$ cat src/rtl/alu_mem_pkg.sv
// Shared types and register map for the ALU register-bus command sequencer.
package alu_mem_pkg;

  // Sequencer states, in bus-access order.
  typedef enum logic [3:0] {
    ST_IDLE    = 4'd0,
    ST_WR_A    = 4'd1,
    ST_WR_B    = 4'd2,
    ST_WR_OP   = 4'd3,
    ST_WR_EXEC = 4'd4,
    ST_WAIT    = 4'd5,
    ST_RD_REQ  = 4'd6,
    ST_RD_CAP  = 4'd7,
    ST_RSP     = 4'd8
  } state_t;

  // ALU slave register map.
  localparam int REG_A    = 0;
  localparam int REG_B    = 1;
  localparam int REG_OPER = 2;
  localparam int REG_CTRL = 3;

  // Bit position in REG_CTRL that triggers execution.
  localparam int EXEC_BIT = 0;

  // Opcode width.
  localparam int OPER_W = 3;

endpackage

$ cat src/rtl/alu_mem_seq_if.sv
// Register bus between the sequencer (master) and the ALU register slave.
interface alu_mem_seq_if #(
  parameter int ADDR_WIDTH = 2,
  parameter int DATA_WIDTH = 8
);

  logic                  enable;
  logic                  rd_wr;
  logic [ADDR_WIDTH-1:0] addr;
  logic [DATA_WIDTH-1:0] wr_data;
  logic [DATA_WIDTH-1:0] rd_data;

  modport master (
    output enable,
    output rd_wr,
    output addr,
    output wr_data,
    input  rd_data
  );

  modport slave (
    input  enable,
    input  rd_wr,
    input  addr,
    input  wr_data,
    output rd_data
  );

endinterface

$ cat src/rtl/alu_mem_seq.sv
// Command sequencer: one ALU operation per command, executed over the
// register bus as write A, write B, write oper, write exec, wait, read result.
//
// state      | meaning
// -----------+-------------------------------------------------
// ST_IDLE    | cmd_ready high, waiting for a command
// ST_WR_A    | bus write of operand A to REG_A
// ST_WR_B    | bus write of operand B to REG_B
// ST_WR_OP   | bus write of zero-extended opcode to REG_OPER
// ST_WR_EXEC | bus write of the exec bit to REG_CTRL
// ST_WAIT    | EXEC_WAIT idle cycles while the ALU computes
// ST_RD_REQ  | bus read strobe on REG_CTRL
// ST_RD_CAP  | slave returns data; captured into rsp_data
// ST_RSP     | rsp_valid high, holding until the consumer takes it
module alu_mem_seq
  import alu_mem_pkg::*;
#(
  parameter int ADDR_WIDTH = 2,
  parameter int DATA_WIDTH = 8,
  parameter int EXEC_WAIT  = 2
) (
  input  logic                  clk,
  input  logic                  reset,
  input  logic                  cmd_valid,
  output logic                  cmd_ready,
  input  logic [DATA_WIDTH-1:0] cmd_a,
  input  logic [DATA_WIDTH-1:0] cmd_b,
  input  logic [OPER_W-1:0]     cmd_oper,
  output logic                  rsp_valid,
  input  logic                  rsp_ready,
  output logic [DATA_WIDTH-1:0] rsp_data,
  output logic                  busy,
  alu_mem_seq_if.master         bus
);

  // Wait counter counts down from EXEC_WAIT-1 to zero; sized for at least 1 bit.
  localparam int CNT_W     = (EXEC_WAIT > 1) ? $clog2(EXEC_WAIT) : 1;
  localparam int WAIT_LOAD = (EXEC_WAIT > 0) ? EXEC_WAIT - 1 : 0;

  state_t                state_q, state_d;
  logic [DATA_WIDTH-1:0] a_q, b_q;
  logic [OPER_W-1:0]     oper_q;
  logic [CNT_W-1:0]      cnt_q;
  logic [DATA_WIDTH-1:0] rsp_data_q;

  logic                  enable_c;
  logic                  rd_wr_c;
  logic [ADDR_WIDTH-1:0] addr_c;
  logic [DATA_WIDTH-1:0] wr_data_c;
  logic                  rsp_valid_c;
  logic                  cmd_hs;

  // Gated by reset so cmd_ready reads low for the whole reset assertion.
  assign cmd_ready = (state_q == ST_IDLE) && reset;
  assign cmd_hs    = cmd_valid && (state_q == ST_IDLE);
  assign busy      = (state_q != ST_IDLE);
  assign rsp_valid = rsp_valid_c;
  assign rsp_data  = rsp_data_q;

  assign bus.enable  = enable_c;
  assign bus.rd_wr   = rd_wr_c;
  assign bus.addr    = addr_c;
  assign bus.wr_data = wr_data_c;

  // State register.
  always_ff @(posedge clk or negedge reset) begin
    if (!reset) begin
      state_q <= ST_IDLE;
    end else begin
      state_q <= state_d;
    end
  end

  // Command capture, wait down-counter and result capture.
  always_ff @(posedge clk or negedge reset) begin
    if (!reset) begin
      a_q        <= '0;
      b_q        <= '0;
      oper_q     <= '0;
      cnt_q      <= '0;
      rsp_data_q <= '0;
    end else begin
      if (cmd_hs) begin
        a_q    <= cmd_a;
        b_q    <= cmd_b;
        oper_q <= cmd_oper;
      end
      if (state_q == ST_WR_EXEC) begin
        cnt_q <= CNT_W'(WAIT_LOAD);
      end else if ((state_q == ST_WAIT) && (cnt_q != '0)) begin
        cnt_q <= cnt_q - CNT_W'(1);
      end
      if (state_q == ST_RD_CAP) begin
        rsp_data_q <= bus.rd_data;
      end
    end
  end

  // Next-state and bus/response outputs; bus fields are zero when idle.
  always_comb begin
    state_d     = state_q;
    enable_c    = 1'b0;
    rd_wr_c     = 1'b0;
    addr_c      = '0;
    wr_data_c   = '0;
    rsp_valid_c = 1'b0;
    case (state_q)
      ST_IDLE: begin
        if (cmd_valid) state_d = ST_WR_A;
      end
      ST_WR_A: begin
        enable_c  = 1'b1;
        rd_wr_c   = 1'b1;
        addr_c    = ADDR_WIDTH'(REG_A);
        wr_data_c = a_q;
        state_d   = ST_WR_B;
      end
      ST_WR_B: begin
        enable_c  = 1'b1;
        rd_wr_c   = 1'b1;
        addr_c    = ADDR_WIDTH'(REG_B);
        wr_data_c = b_q;
        state_d   = ST_WR_OP;
      end
      ST_WR_OP: begin
        enable_c  = 1'b1;
        rd_wr_c   = 1'b1;
        addr_c    = ADDR_WIDTH'(REG_OPER);
        wr_data_c = DATA_WIDTH'(oper_q);
        state_d   = ST_WR_EXEC;
      end
      ST_WR_EXEC: begin
        enable_c            = 1'b1;
        rd_wr_c             = 1'b1;
        addr_c              = ADDR_WIDTH'(REG_CTRL);
        wr_data_c[EXEC_BIT] = 1'b1;
        state_d             = (EXEC_WAIT == 0) ? ST_RD_REQ : ST_WAIT;
      end
      ST_WAIT: begin
        if (cnt_q == '0) state_d = ST_RD_REQ;
      end
      ST_RD_REQ: begin
        enable_c = 1'b1;
        addr_c   = ADDR_WIDTH'(REG_CTRL);
        state_d  = ST_RD_CAP;
      end
      ST_RD_CAP: begin
        state_d = ST_RSP;
      end
      ST_RSP: begin
        rsp_valid_c = 1'b1;
        if (rsp_ready) state_d = ST_IDLE;
      end
      default: begin
        state_d = ST_IDLE;
      end
    endcase
  end

endmodule

$ cat src/flat_wrapper.sv
// flat-port wrapper written by rule: the top's interface ports become plain ports
module alu_mem_seq_flat import alu_mem_pkg::*;
#(
  parameter int ADDR_WIDTH = 2,
  parameter int DATA_WIDTH = 8,
  parameter int EXEC_WAIT  = 2
)
  (clk, reset, cmd_valid, cmd_ready, cmd_a, cmd_b, cmd_oper, rsp_valid, rsp_ready, rsp_data, busy, bus_enable, bus_rd_wr, bus_addr, bus_wr_data, bus_rd_data);
  alu_mem_seq_if #(.ADDR_WIDTH(ADDR_WIDTH), .DATA_WIDTH(DATA_WIDTH)) bus_i ();
  input  logic clk;
  input  logic reset;
  input  logic cmd_valid;
  output logic cmd_ready;
  input  logic [DATA_WIDTH-1:0] cmd_a;
  input  logic [DATA_WIDTH-1:0] cmd_b;
  input  logic [OPER_W-1:0] cmd_oper;
  output logic rsp_valid;
  input  logic rsp_ready;
  output logic [DATA_WIDTH-1:0] rsp_data;
  output logic busy;
  output wire logic [$bits(bus_i.enable)-1:0] bus_enable;
  output wire logic [$bits(bus_i.rd_wr)-1:0] bus_rd_wr;
  output wire logic [$bits(bus_i.addr)-1:0] bus_addr;
  output wire logic [$bits(bus_i.wr_data)-1:0] bus_wr_data;
  input wire logic [$bits(bus_i.rd_data)-1:0] bus_rd_data;
  assign bus_enable = bus_i.enable;
  assign bus_rd_wr = bus_i.rd_wr;
  assign bus_addr = bus_i.addr;
  assign bus_wr_data = bus_i.wr_data;
  assign bus_i.rd_data = bus_rd_data;
  alu_mem_seq #(.ADDR_WIDTH(ADDR_WIDTH), .DATA_WIDTH(DATA_WIDTH), .EXEC_WAIT(EXEC_WAIT)) u_core (.clk(clk), .reset(reset), .cmd_valid(cmd_valid), .cmd_ready(cmd_ready), .cmd_a(cmd_a), .cmd_b(cmd_b), .cmd_oper(cmd_oper), .rsp_valid(rsp_valid), .rsp_ready(rsp_ready), .rsp_data(rsp_data), .busy(busy), .bus(bus_i));
endmodule
$ cat config.mk
export PLATFORM = ihp-sg13g2
export DESIGN_NAME = alu_mem_seq_flat
export DESIGN_NICKNAME = d
export VERILOG_FILES = /design/src/rtl/alu_mem_pkg.sv /design/src/rtl/alu_mem_seq_if.sv /design/src/rtl/alu_mem_seq.sv /design/src/flat_wrapper.sv
export SDC_FILE = /design/constraint.sdc
export NUM_CORES = 1
export LEC_CHECK = 0
export BUFFER_PORTS_ARGS = -buffer_cell sg13g2_buf_2
export CAP_MARGIN = 25
export CORE_AREA = 24 24 108 111
export DETAILED_ROUTE_END_ITERATION = 12
export DIE_AREA = 0 0 132 135
export GPL_ROUTABILITY_DRIVEN = 0
export SLEW_MARGIN = 20
export SYNTH_ARGS = -nofsm -noshare
export SYNTH_HDL_FRONTEND = slang
export SYNTH_SLANG_ARGS = --single-unit
$ cat constraint.sdc
create_clock -name clk -period 2.8 [get_ports clk]
set_clock_uncertainty 0.2 [all_clocks]
set_input_delay 0.56 -clock clk [delete_from_list [all_inputs] [get_ports clk]]
set_output_delay 0.56 -clock clk [all_outputs]
set_load 0.05 [all_outputs]
== Word level (Yosys, flattened, before mapping) ==
Cells that the tools add are included.

* Equality and inequality tests: 11
* $add $sub $neg: 1
* Mux-type cells: 12
* Reductions and logical operators: 10

{| class="wikitable"
|+ Operators by type and width
! cell !! count
|-
| 4-bit case mux with 9 select lines || 1
|-
| 7-bit case mux with 3 select lines || 1
|-
| 4-bit by 3-bit == test with 1-bit output (second input constant) || 4
|-
| 4-bit two-way mux || 3
|-
| 4-bit by 2-bit == test with 1-bit output (second input constant) || 2
|-
| 2-bit inequality test (second input constant) || 3
|-
| 2-bit case mux with 3 select lines || 1
|-
| 1-bit two-way mux || 5
|-
| 5-bit OR reduction || 1
|-
| 4-bit by 1-bit == test with 1-bit output (second input constant) || 1
|-
| 4-bit == test (second input constant) || 1
|-
| 4-bit logical NOT || 1
|-
| 1-bit case mux with 4 select lines || 1
|-
| 4-bit nonzero test || 1
|-
| 4-bit OR reduction || 1
|-
| 1-bit logical AND || 3
|-
| 3-bit AND reduction || 1
|-
| 2-bit nonzero test || 1
|-
| 2-bit OR reduction || 1
|-
| 1-bit subtractor (second input constant) || 1
|}

* Flip-flop bits (word level): 32
* Input bits: 31
* Output and inout port bits: 23
* Logic and storage cells: 40

== Longest topological paths before layout ==
Gate-level depths: netlist of the first run.

* Depth after elaboration: 4
* Mapped depth: 5
* Gate-level depth less buffers: 3

== Worst setup path after synthesis of the first run ==
No wires, ideal clock.

* Path kind: register to output
* Start point: register u_core.state_q[1]
* End point: output port rsp_valid
* Data arrival time: 1.095 ns
* Slack: 0.945 ns
* Required time: 2.040 ns
* Buffers on the path: 1
* Stages on the path, launching flop included: 3
* Path through: dfrbpq_1 buf_1 nor4_1

* Word-level cells in the longest chain between the ends: 2

{| class="wikitable"
|+ Ends and longest elaborated chain
! what !! RTL line !! text
|-
| start, declared || alu_mem_seq.sv:40 || <nowiki>state_t state_q, state_d;</nowiki>
|-
| start signal, assigned || alu_mem_seq.sv:70 || <nowiki>state_q <= state_d;</nowiki>
|-
| 4-bit == test || alu_mem_seq.sv:107 || <nowiki>case (state_q)</nowiki>
|-
| 1-bit two-way mux || alu_mem_seq.sv:107 ||
|-
| end, declared || flat_wrapper.sv:17 || <nowiki>output logic rsp_valid;</nowiki>
|}

Every way passes these cells.

== Final worst setup path of the first run ==
* Start point: register u_core.state_q[1]
* End point: output port bus_wr_data[0]

* Word-level cells in the longest chain between the ends: 2
* Elaborated cells on any way between the ends: 5
* Those cells by class: eq/ne (4); mux (1)

{| class="wikitable"
|+ Ends and longest elaborated chain
! what !! RTL line !! text
|-
| 4-bit by 3-bit == test with 1-bit output (tied with other cells) || alu_mem_seq.sv:107 ||
|-
| 1-bit case mux with 4 select lines * || alu_mem_seq.sv:107 ||
|-
| end, declared || flat_wrapper.sv:24 || <nowiki>output wire logic [$bits(bus_i.wr_data)-1:0] bus_wr_data;</nowiki>
|}

Every way passes the cells marked *; elsewhere a longest branch is shown, timed or not.

==> results of run 1 <==
-- power by group --
group          total (mW)  switching [mW]  internal (mW)
Clock               0.217          0.0999          0.117
Combinational       0.892           0.534          0.358
Sequential           1.03          0.0940          0.935
-- synthesized netlist by cell type, drive strengths merged --
library cell  number
nor2b              4
nand2b             1
a22oi              7
a21o               1
xor2               1
a221oi             1
or2                1
nor4               2
buf                7
and2               2
o21ai              2
mux2              32
nor2              14
a21oi              2
dfrbpq            32
nand2              3
nor3               5
inv                4
-- cells by family (layout without fill, tap and decap cells) --
family,after synthesis,count (layout)
flip-flops,32,32
AO/OA/AOI/OAI,13,13
AND/OR/NAND/NOR,32,32
XOR/XNOR,1,1
buffers and inverters,11,78
multiplexers,32,32
-- path summary, 6_finish.rpt --
path	cells after the start	end	slack (ns)	from
hold reg to reg	1	u_core.a_q[1]$_DFFE_PN0P_	0.12	u_core.a_q[1]$_DFFE_PN0P_
max in group asynchronous	3	u_core.rsp_data[0]$_DFFE_PN0P_	1.53	reset
hold / removal	1	u_core.a_q[1]$_DFFE_PN0P_	0.12	u_core.a_q[1]$_DFFE_PN0P_
min in group asynchronous	1	u_core.oper_q[0]$_DFFE_PN0P_	0.37	reset
setup / recovery	5	bus_wr_data[0]	0.84	u_core.state_q[1]$_DFFE_PN0P_
setup reg to reg	5	u_core.rsp_data[2]$_DFFE_PN0P_	1.37	u_core.state_q[1]$_DFFE_PN0P_
-- worst max-delay path, stage by stage, from the launching register on --
cell,delay (ns)
dfrbpq_1,0.25
buf_1,0.20
mux2_1,0.20
a221oi_1,0.13
nor3_1,0.06
buf_2,0.14
-- final cells by class --
class / instances / share of cell area, %
sequential: 32 / 47.4
multi-input combinational: 78 / 30.8
timing repair buffer: 65 / 17.2
clock buffer: 9 / 3.95
inverter: 4 / 0.658
-- flip-flops by register name, summed over array words and instances, names as in the netlist --
| signal | flops |
|---|---|
| u_core.a_q | 8 |
| u_core.b_q | 8 |
| u_core.cnt_q | 1 |
| u_core.oper_q | 3 |
| u_core.rsp_data | 8 |
| u_core.state_q | 4 |
-- per-layer routing --
layer / vias to the layer above / part of all wire (%) / GRT usage [%]
Metal5: - / 0 / 0
Metal1: 587 / - / -
Metal2: 490 / 50 / 10.6
Metal4: 0 / 0.95 / 0
Metal3: 6 / 49 / 7.70
-- stage by stage --
step           cell area (µm²)  setup slack [ns]
2_1_floorplan             2710             0.945
3_3_place_gp              3180              1.08
3_5_place_dp              3180              1.06
4_1_cts                   3310             0.814
5_1_grt                   3310             0.720
6_report                  3310             0.842
==> results.ini, run 1 <==
[outcome]
status=finished clean

[logic_synthesis]
syn-mean-instance-area_um2=22.4
syn-cell-area_mm2=0.00271
ys_seq_area_share_pct=57.8
synth_compound_area_share_pct=5.14
synth_xor_area_share_pct=0.535
synth_mux_area_share_pct=21.4
ys_ff_latch=32
yosys.area.top_type_share_pct=57.8
synth_comb_area_leader=multiplexers
yosysWarningCount=1
synth_area_leaders=dfrbpq_1, mux2_1, nor2_1
synth.largest_area_cell=dfrbpq_1
yosys.area_share.simple_pct=10.5
synthCells=121
syn_nets=152
ys_types=24

[detailed_routing]
metal4RoutedLength_um=52
first_pass_iters=4
drcViolationCount=0
antenna_left=0
wl_metal3_mm=2.67
routed_wl_mm=5.47
drt_iter0_markers=32
drt-metal2-wl_mm=2.75
dr_total_vias=1083
wl_per_cell_um=29.1
via_per_inst=5.76

[cells_and_area]
fillers=433
final_cells=188
multi_input_area_mm2=0.00102
post-route-util_pct=47.4
layout.nets=221
diodes=0
final_common_cell=buf_2
regArea_mm2=0.00157
final_cell_mix=buf_2, mux2_1, dfrbpq_1
area_growth_pct=21.9
drive_gt1_share_pct=35.1

[clock_tree]
cts_buffers=9
clkLatencyLatePin_ns=0.22
cts_sinks=32
cts_root_buf=buf_4
clkTransAtPathRegs_ns=0.04
clock_path_buffers=2
ctsResizeCount=0
cts_hold_buf=0
postCtsSetupRepairBufs=0
htree_num_levels=3
tritoncts=built

[global_routing]
grt_overflow_total=0
grt_pass1_wl_mm=8.38
antenna_found_initial=0
grt_usage_pct=4.49
grt_pass1_vias=1225
grt_max_degree=9

[setup_path]
end_kind=primary output
arrival_ns=1.20
path_max_fanout=8
start_kind=register
crit_required_ns=2.04
crit_type=reg -> out

[sta]
tightestPinTransition_ns=0.269
slew_headroom_pct=89.3
rsz0062_at_grt=false
fmax_mhz=511
hold_ws_ns=0.118
post-route-period-util_pct=69.9
hold_viol_final=0
drv_fanout=0
setup-violations-final=0
maxSlewViolCount=0
min_period_ns=1.96
fin_tns_setup_ns=0

[die]
row_count=22
die_h_um=135
ioPinCount=54
core-area_mm2=0.00699
die_area_mm2=0.0178
initial_core_util_pct=38.9
die_w_um=132
n_tap_cell=0

[job]
drv_cap=0

[place]
place_inst=179
hpwl_mm=4.45
place.port_buffers=53

[power]
ir_drop_v=0.00473
p_total_mw=2.14
p_leak_nw=245
p_per_area_mw_per_mm2=647

[hold_path]
worstHoldPathType=reg -> reg

Note: power is estimated with default switching activity, not from simulation.
==> inputs of run 2 (changes only) <==
- PLACE_DENSITY: not set -> 0.67
- clock period: 2.8 -> 1.8 ns (I/O delays scaled with it)
==> run 2 against run 1 <==
  * Sequential power increased by 56%
  * Critical path depth unchanged
  * Utilization increased by 0.34 points
  * Power increased by 57%
  * Sequential cell count unchanged
  * First-iteration DRC count increased by 81%
  * Hold slack got worse by 0.0010 ns
  * Critical endpoint is now bus_addr[1]
  * Final cell count increased by 0.53%
  * Register-to-register slack got worse by 1.0 ns
  * Global-route usage increased by 0.057 points
  * Combinational power increased by 59%
  * Clock-buffer cell count unchanged
==> results.ini, run 2 (synthesis results as in run 1) <==
[cells_and_area]
diodes=0  ; unchanged
post-route-util_pct=47.7  ; was 47.4%
area_growth_pct=22.7  ; was 21.9%
final_cell_mix=buf_2, mux2_1, dfrbpq_1  ; unchanged
multi_input_area_mm2=0.00102  ; about the same
fillers=409  ; was 433
final_cells=189  ; was 188
layout.nets=222  ; was 221
drive_gt1_share_pct=37.6  ; was 35.1%
regArea_mm2=0.00157  ; about the same
final_common_cell=buf_2  ; unchanged

[hold_path]
hold-path-endpoint=u_core.a_q[2]$_DFFE_PN0P_  ; was u_core.a_q[1]$_DFFE_PN0P_
worstHoldPathType=reg -> reg  ; unchanged
min-delay-start=u_core.a_q[2]$_DFFE_PN0P_  ; was u_core.a_q[1]$_DFFE_PN0P_
holdPathStages=1  ; unchanged

[clock_tree]
postCtsSetupRepairBufs=0  ; unchanged
clkLatencyLatePin_ns=0.22  ; about the same
cts_buffers=9  ; unchanged
cts_sinks=32  ; unchanged
cts_root_buf=buf_4  ; unchanged
clock_path_buffers=2  ; unchanged
htree_num_levels=3  ; unchanged
clkTransAtPathRegs_ns=0.04  ; about the same
tritoncts=built  ; unchanged

[global_routing]
grt_overflow_total=0  ; unchanged
grt_max_degree=9  ; unchanged
grt_usage_pct=4.55  ; was 4.49%
grt_pass1_wl_mm=8.52  ; was 8.38 mm
antenna_found_initial=0  ; unchanged
grt_pass1_vias=1276  ; was 1,225

[die]
die_area_mm2=0.0178  ; unchanged
n_tap_cell=0  ; unchanged
ioPinCount=54  ; unchanged
row_count=22  ; unchanged
initial_core_util_pct=38.9  ; unchanged
core-area_mm2=0.00699  ; unchanged
die_h_um=135  ; unchanged
die_w_um=132  ; unchanged

[detailed_routing]
via_per_inst=5.84  ; was 5.76
drcViolationCount=0  ; unchanged
first_pass_iters=4  ; unchanged
wl_per_cell_um=29.7  ; was 29.1 µm
antenna_left=0  ; unchanged
dr_total_vias=1104  ; was 1,083
routed_wl_mm=5.62  ; was 5.47 mm
drt_iter0_markers=58  ; was 32

[power]
p_per_area_mw_per_mm2=1010  ; was 647 mW/mm²
ir_drop_v=0.00591  ; was 0.00473 V
p_leak_nw=249  ; was 245 nW

[sta]
post-route-period-util_pct=93.2
tightestPinTransition_ns=0.224  ; was 0.269 ns
drv_fanout=0  ; unchanged
maxSlewViolCount=0  ; unchanged
min_period_ns=1.68
fin_tns_setup_ns=0  ; unchanged
rsz0062_at_grt=false  ; unchanged
hold_ws_ns=0.117  ; was 0.118 ns
fmax_mhz=596
hold_viol_final=0  ; unchanged
layout_setup_ws_ns=0.123  ; was 0.842 ns
slew_headroom_pct=91.1  ; was 89.3%
setup-violations-final=0  ; unchanged

[place]
pre_cts_slack_ns=0.237  ; was 1.06 ns
place.port_buffers=53  ; unchanged
hpwl_mm=4.63  ; was 4.45 mm
place_inst=180  ; was 179

[setup_path]
end_kind=primary output  ; unchanged
arrival_ns=1.12  ; was 1.20 ns
r2r_end=u_core.b_q[2]$_DFFE_PN0P_  ; was u_core.rsp_data[2]$_DFFE_PN0P_
start_kind=register  ; unchanged
path_max_fanout=8  ; unchanged
crit_required_ns=1.24  ; was 2.04 ns
worstRegToRegCells=5  ; unchanged
rrSetupSlack_ns=0.36  ; was 1.37 ns
crit_type=reg -> out  ; unchanged
r2r_start=u_core.state_q[1]$_DFFE_PN0P_  ; unchanged

[outcome]
status=finished clean  ; unchanged

[job]
drv_cap=0  ; unchanged

-- run 2: cell count changes in the layout (fill, tap and decap cells not counted) --
cell and change:
buf_4 +1, dfrbpq_1 -1, dfrbpq_2 +1, buf_2 +2, nor2b_1 -1, buf_1 -2, nor2b_2 +1
-- run 2: routing by layer --
metal   part of all wire (%)  track usage, %  routed length, µm  up-vias
Metal2                    47            10.0               2640      515
Metal5                     0               0                  0        -
Metal3                    53            8.33               2970        4
Metal1                     -               -                  -      585
Metal4                  0.14               0                  8        0
-- run 2: report_power, final --
part / internal (mW) / switching (mW) / total [mW]
Sequential: 1.46 / 0.149 / 1.61
Combinational: 0.572 / 0.847 / 1.42
Clock: 0.182 / 0.155 / 0.337
-- run 2: timing repair --
item | CTS | global route
hold endpoints to repair | 0 | 0
hold buffers | 0 | 0
setup endpoints to repair | 1 | 9
gates resized for setup | 1 | 3
-- run 2: how the worst max path moves through the flow --
stage | to | from | cells past startpoint | slack [ns]
after detailed placement | bus_wr_data[6] | u_core.state_q[1]$_DFFE_PN0P_ | 5 | 0.24
after global placement | bus_wr_data[4] | u_core.state_q[1]$_DFFE_PN0P_ | 5 | 0.28
after global routing | bus_addr[1] | u_core.state_q[0]$_DFFE_PN0P_ | 5 | 0.002
after CTS | bus_addr[1] | u_core.state_q[0]$_DFFE_PN0P_ | 5 | 0.04
after floorplan | u_core.state_q[3]$_DFFE_PN0P_ | u_core.state_q[1]$_DFFE_PN0P_ | 3 | 0.12
final | bus_addr[1] | u_core.state_q[0]$_DFFE_PN0P_ | 5 | 0.12
-- run 2: per-stage QoR --
step | instance area (µm²) | total power, mW
3_5_place_dp | 3190 | 3.04
5_1_grt | 3330 | 3.56
2_1_floorplan | 2710 | 2.66
6_report | 3330 | 3.36
3_3_place_gp | 3190 | 3.01
4_1_cts | 3320 | 3.39
-- run 2: worst max-delay path: stages (launching register included) --
cell	delay [ns]
dfrbpq_1	0.26
buf_2	0.15
nand2_1	0.12
mux2_1	0.14
nor2_1	0.06
buf_2	0.16
-- run 2: cell type report --
type	count	area share, %
timing repair buffer	66	17.6
inverter	4	0.654
multi-input combinational	78	30.7
sequential	32	47.1
clock buffer	9	3.92
==> inputs of run 3 (changes only) <==
- PLACE_DENSITY: 0.67 -> 0.61
- SETUP_SLACK_MARGIN: not set -> 0.3
- clock period: 1.8 -> 1.6 ns (I/O delays scaled with it)
==> run 3 against run 2 <==
  * Final cell count increased by 12%
  * Clock power is 35% higher
  * Largest cell class unchanged
  * Sequential cell count stayed put
==> results.ini, run 3 (synthesis results as in run 1) <==
[outcome]
status=finished clean  ; unchanged

[die]
die_h_um=135  ; unchanged
n_tap_cell=0  ; unchanged
die_w_um=132  ; unchanged
ioPinCount=54  ; unchanged
core-area_mm2=0.00699  ; unchanged
row_count=22  ; unchanged
die_area_mm2=0.0178  ; unchanged
initial_core_util_pct=38.9  ; unchanged

[power]
swShare_pct=32.6  ; was 34.2%
ir_drop_v=0.00480  ; was 0.00591 V
seq_power_share_pct=40.7  ; was 47.8%
switchingPower_mw=1.45  ; was 1.15 mW
p_int_mw=2.99  ; was 2.21 mW
p_per_area_mw_per_mm2=1130  ; was 1010 mW/mm²
pwr-share-clk_pct=10.2  ; was 10.0%
p_comb_share_pct=49.1  ; was 42.2%
p_total_mw=4.44  ; was 3.36 mW
p_leak_nw=226  ; was 249 nW

[cells_and_area]
final_cell_mix=buf_2, mux2_1, dfrbpq_1  ; unchanged
layout.nets=238  ; was 222
area_growth_pct=44.3  ; was 22.7%
post-route-util_pct=56.1  ; was 47.7%
diodes=0  ; unchanged
fillers=374  ; was 409
drive_gt1_share_pct=46.7  ; was 37.6%
final_common_cell=buf_2  ; unchanged

[sta]
hold_viol_final=0  ; unchanged
drv_fanout=0  ; unchanged
min_period_ns=1.49
maxSlewViolCount=0  ; unchanged
rsz0062_at_grt=true  ; was false
post-route-period-util_pct=93.4
fin_tns_setup_ns=0  ; unchanged
slew_headroom_pct=90.8  ; was 91.1%
setup-violations-final=0  ; unchanged
fmax_mhz=669
tightestPinTransition_ns=0.230  ; was 0.224 ns

[clock_tree]
tritoncts=built  ; unchanged
htree_num_levels=3  ; unchanged
cts_sinks=32  ; unchanged
clkTransAtPathRegs_ns=0.04  ; about the same
cts_root_buf=buf_4  ; unchanged
cts_hold_buf=0  ; unchanged
cts_buffers=9  ; unchanged
clock_path_buffers=2  ; unchanged
clkLatencyLatePin_ns=0.23  ; was 0.22 ns

[setup_path]
cpMostUsedCell=buf_8  ; was buf_2
path_cells=buf_8 > buf_1 > nand2_2 > mux2_1 > nor2_2 > buf_8  ; was buf_2 > nand2_1 > mux2_1 > nor2_1 > buf_2
crit_type=reg -> out  ; unchanged
crit_path_max_incr_delay_ns=0.21  ; was 0.26 ns
crit_required_ns=1.08  ; was 1.24 ns
crit_slowest_cell=dfrbpq_2  ; was dfrbpq_1
worstRegToRegCells=6  ; was 5
path_max_fanout=7  ; was 8
end_kind=primary output  ; unchanged
arrival_ns=0.97  ; was 1.12 ns
start_kind=register  ; unchanged

[detailed_routing]
first_pass_iters=4  ; unchanged
wl_metal3_mm=2.27  ; was 2.97 mm
drcViolationCount=0  ; unchanged
routed.top_layer=Metal4  ; unchanged
wl_per_cell_um=27.6  ; was 29.7 µm
metal4RoutedLength_um=23  ; was 8 µm
drt-metal2-wl_mm=3.56  ; was 2.64 mm
dr_total_vias=1128  ; was 1,104
routed_wl_mm=5.85  ; was 5.62 mm
via_per_inst=5.32  ; was 5.84
antenna_left=0  ; unchanged
drt_iter0_markers=37  ; was 58

[global_routing]
antenna_found_initial=0  ; unchanged
grt_overflow_total=0  ; unchanged
grt_usage_pct=4.56  ; was 4.55%
grt_max_degree=9  ; unchanged
grt_pass1_vias=1238  ; was 1,276
grt_pass1_wl_mm=8.69  ; was 8.52 mm

[hold_path]
holdPathStages=2  ; was 1
worstHoldPathType=in -> reg  ; was reg -> reg

[place]
hpwl_mm=4.57  ; was 4.63 mm
place.port_buffers=53  ; unchanged

[job]
drv_cap=0  ; unchanged

[run 3: worst max-delay path: cells and delay by family (launching register included)]
| family | cells | cell delay (ns) |
|---|---|---|
| muxes | 1 | 0.13 |
| and+or+nand+nor | 2 | 0.13 |
| DFF | 1 | 0.21 |
| buffers and inverters | 3 | 0.29 |
[run 3: stage by stage]
| step | cell area (µm²) | setup slack [ns] | cells | hold WS, ns |
|---|---|---|---|---|
| floorplan | 2780 | 0.168 | 121 | 0.0988 |
| global placement | 3280 | 0.187 | 181 | 0.109 |
| detailed placement | 3280 | 0.175 | 181 | 0.111 |
| CTS | 3770 | 0.0927 | 203 | 0.0786 |
| global route | 3920 | 0.0370 | 212 | 0.0612 |
| finish | 3920 | 0.105 | 212 | 0.0824 |
[run 3: what timing repair did]
| item | 4_1_cts | 5_1_grt |
|---|---|---|
| pin swaps | 13 | 8 |
| endpoints found under the setup margin | 39 | 34 |
| setup buffers | 6 | 9 |
| gates resized for setup | 44 | 11 |
[run 3: final timing paths]
check,from,to,slack [ns]
setup / recovery,u_core.state_q[1]$_DFFE_PN0P_,bus_addr[1],0.11
hold / removal,bus_rd_data[6],u_core.rsp_data[6]$_DFFE_PN0P_,0.08
setup reg to reg,u_core.state_q[1]$_DFFE_PN0P_,u_core.a_q[7]$_DFFE_PN0P_,0.31
hold reg to reg,u_core.b_q[6]$_DFFE_PN0P_,u_core.b_q[6]$_DFFE_PN0P_,0.12
max in group asynchronous,reset,u_core.b_q[0]$_DFFE_PN0P_,0.64
min in group asynchronous,reset,u_core.a_q[1]$_DFFE_PN0P_,0.12
[run 3: power groups by stage]
| stage | registers, mW | logic (mW) | clock network, mW |
|---|---|---|---|
| global placement | 1.81 | 1.65 | 0 |
| CTS | 1.82 | 2.07 | 0.461 |
| global route | 1.85 | 2.31 | 0.501 |
| floorplan | 1.92 | 1.14 | 0 |
| detailed placement | 1.82 | 1.67 | 0 |
| finish | 1.81 | 2.18 | 0.454 |
[run 3: layout make-up]
cell class	instances	area (µm²)	share of cell area, %
Clock buffer	16	181	4.63
Inverter	4	21.8	0.556
Multi-Input combinational cell	78	1110	28.4
Sequential cell	32	1570	40.2
Timing Repair Buffer	82	1030	26.3
[run 3: metal layers]
layer   vias up  GRT usage (%)
Metal4        0              0
Metal3        5           6.36
Metal5        -              0
Metal1      630              -
Metal2      493           12.7
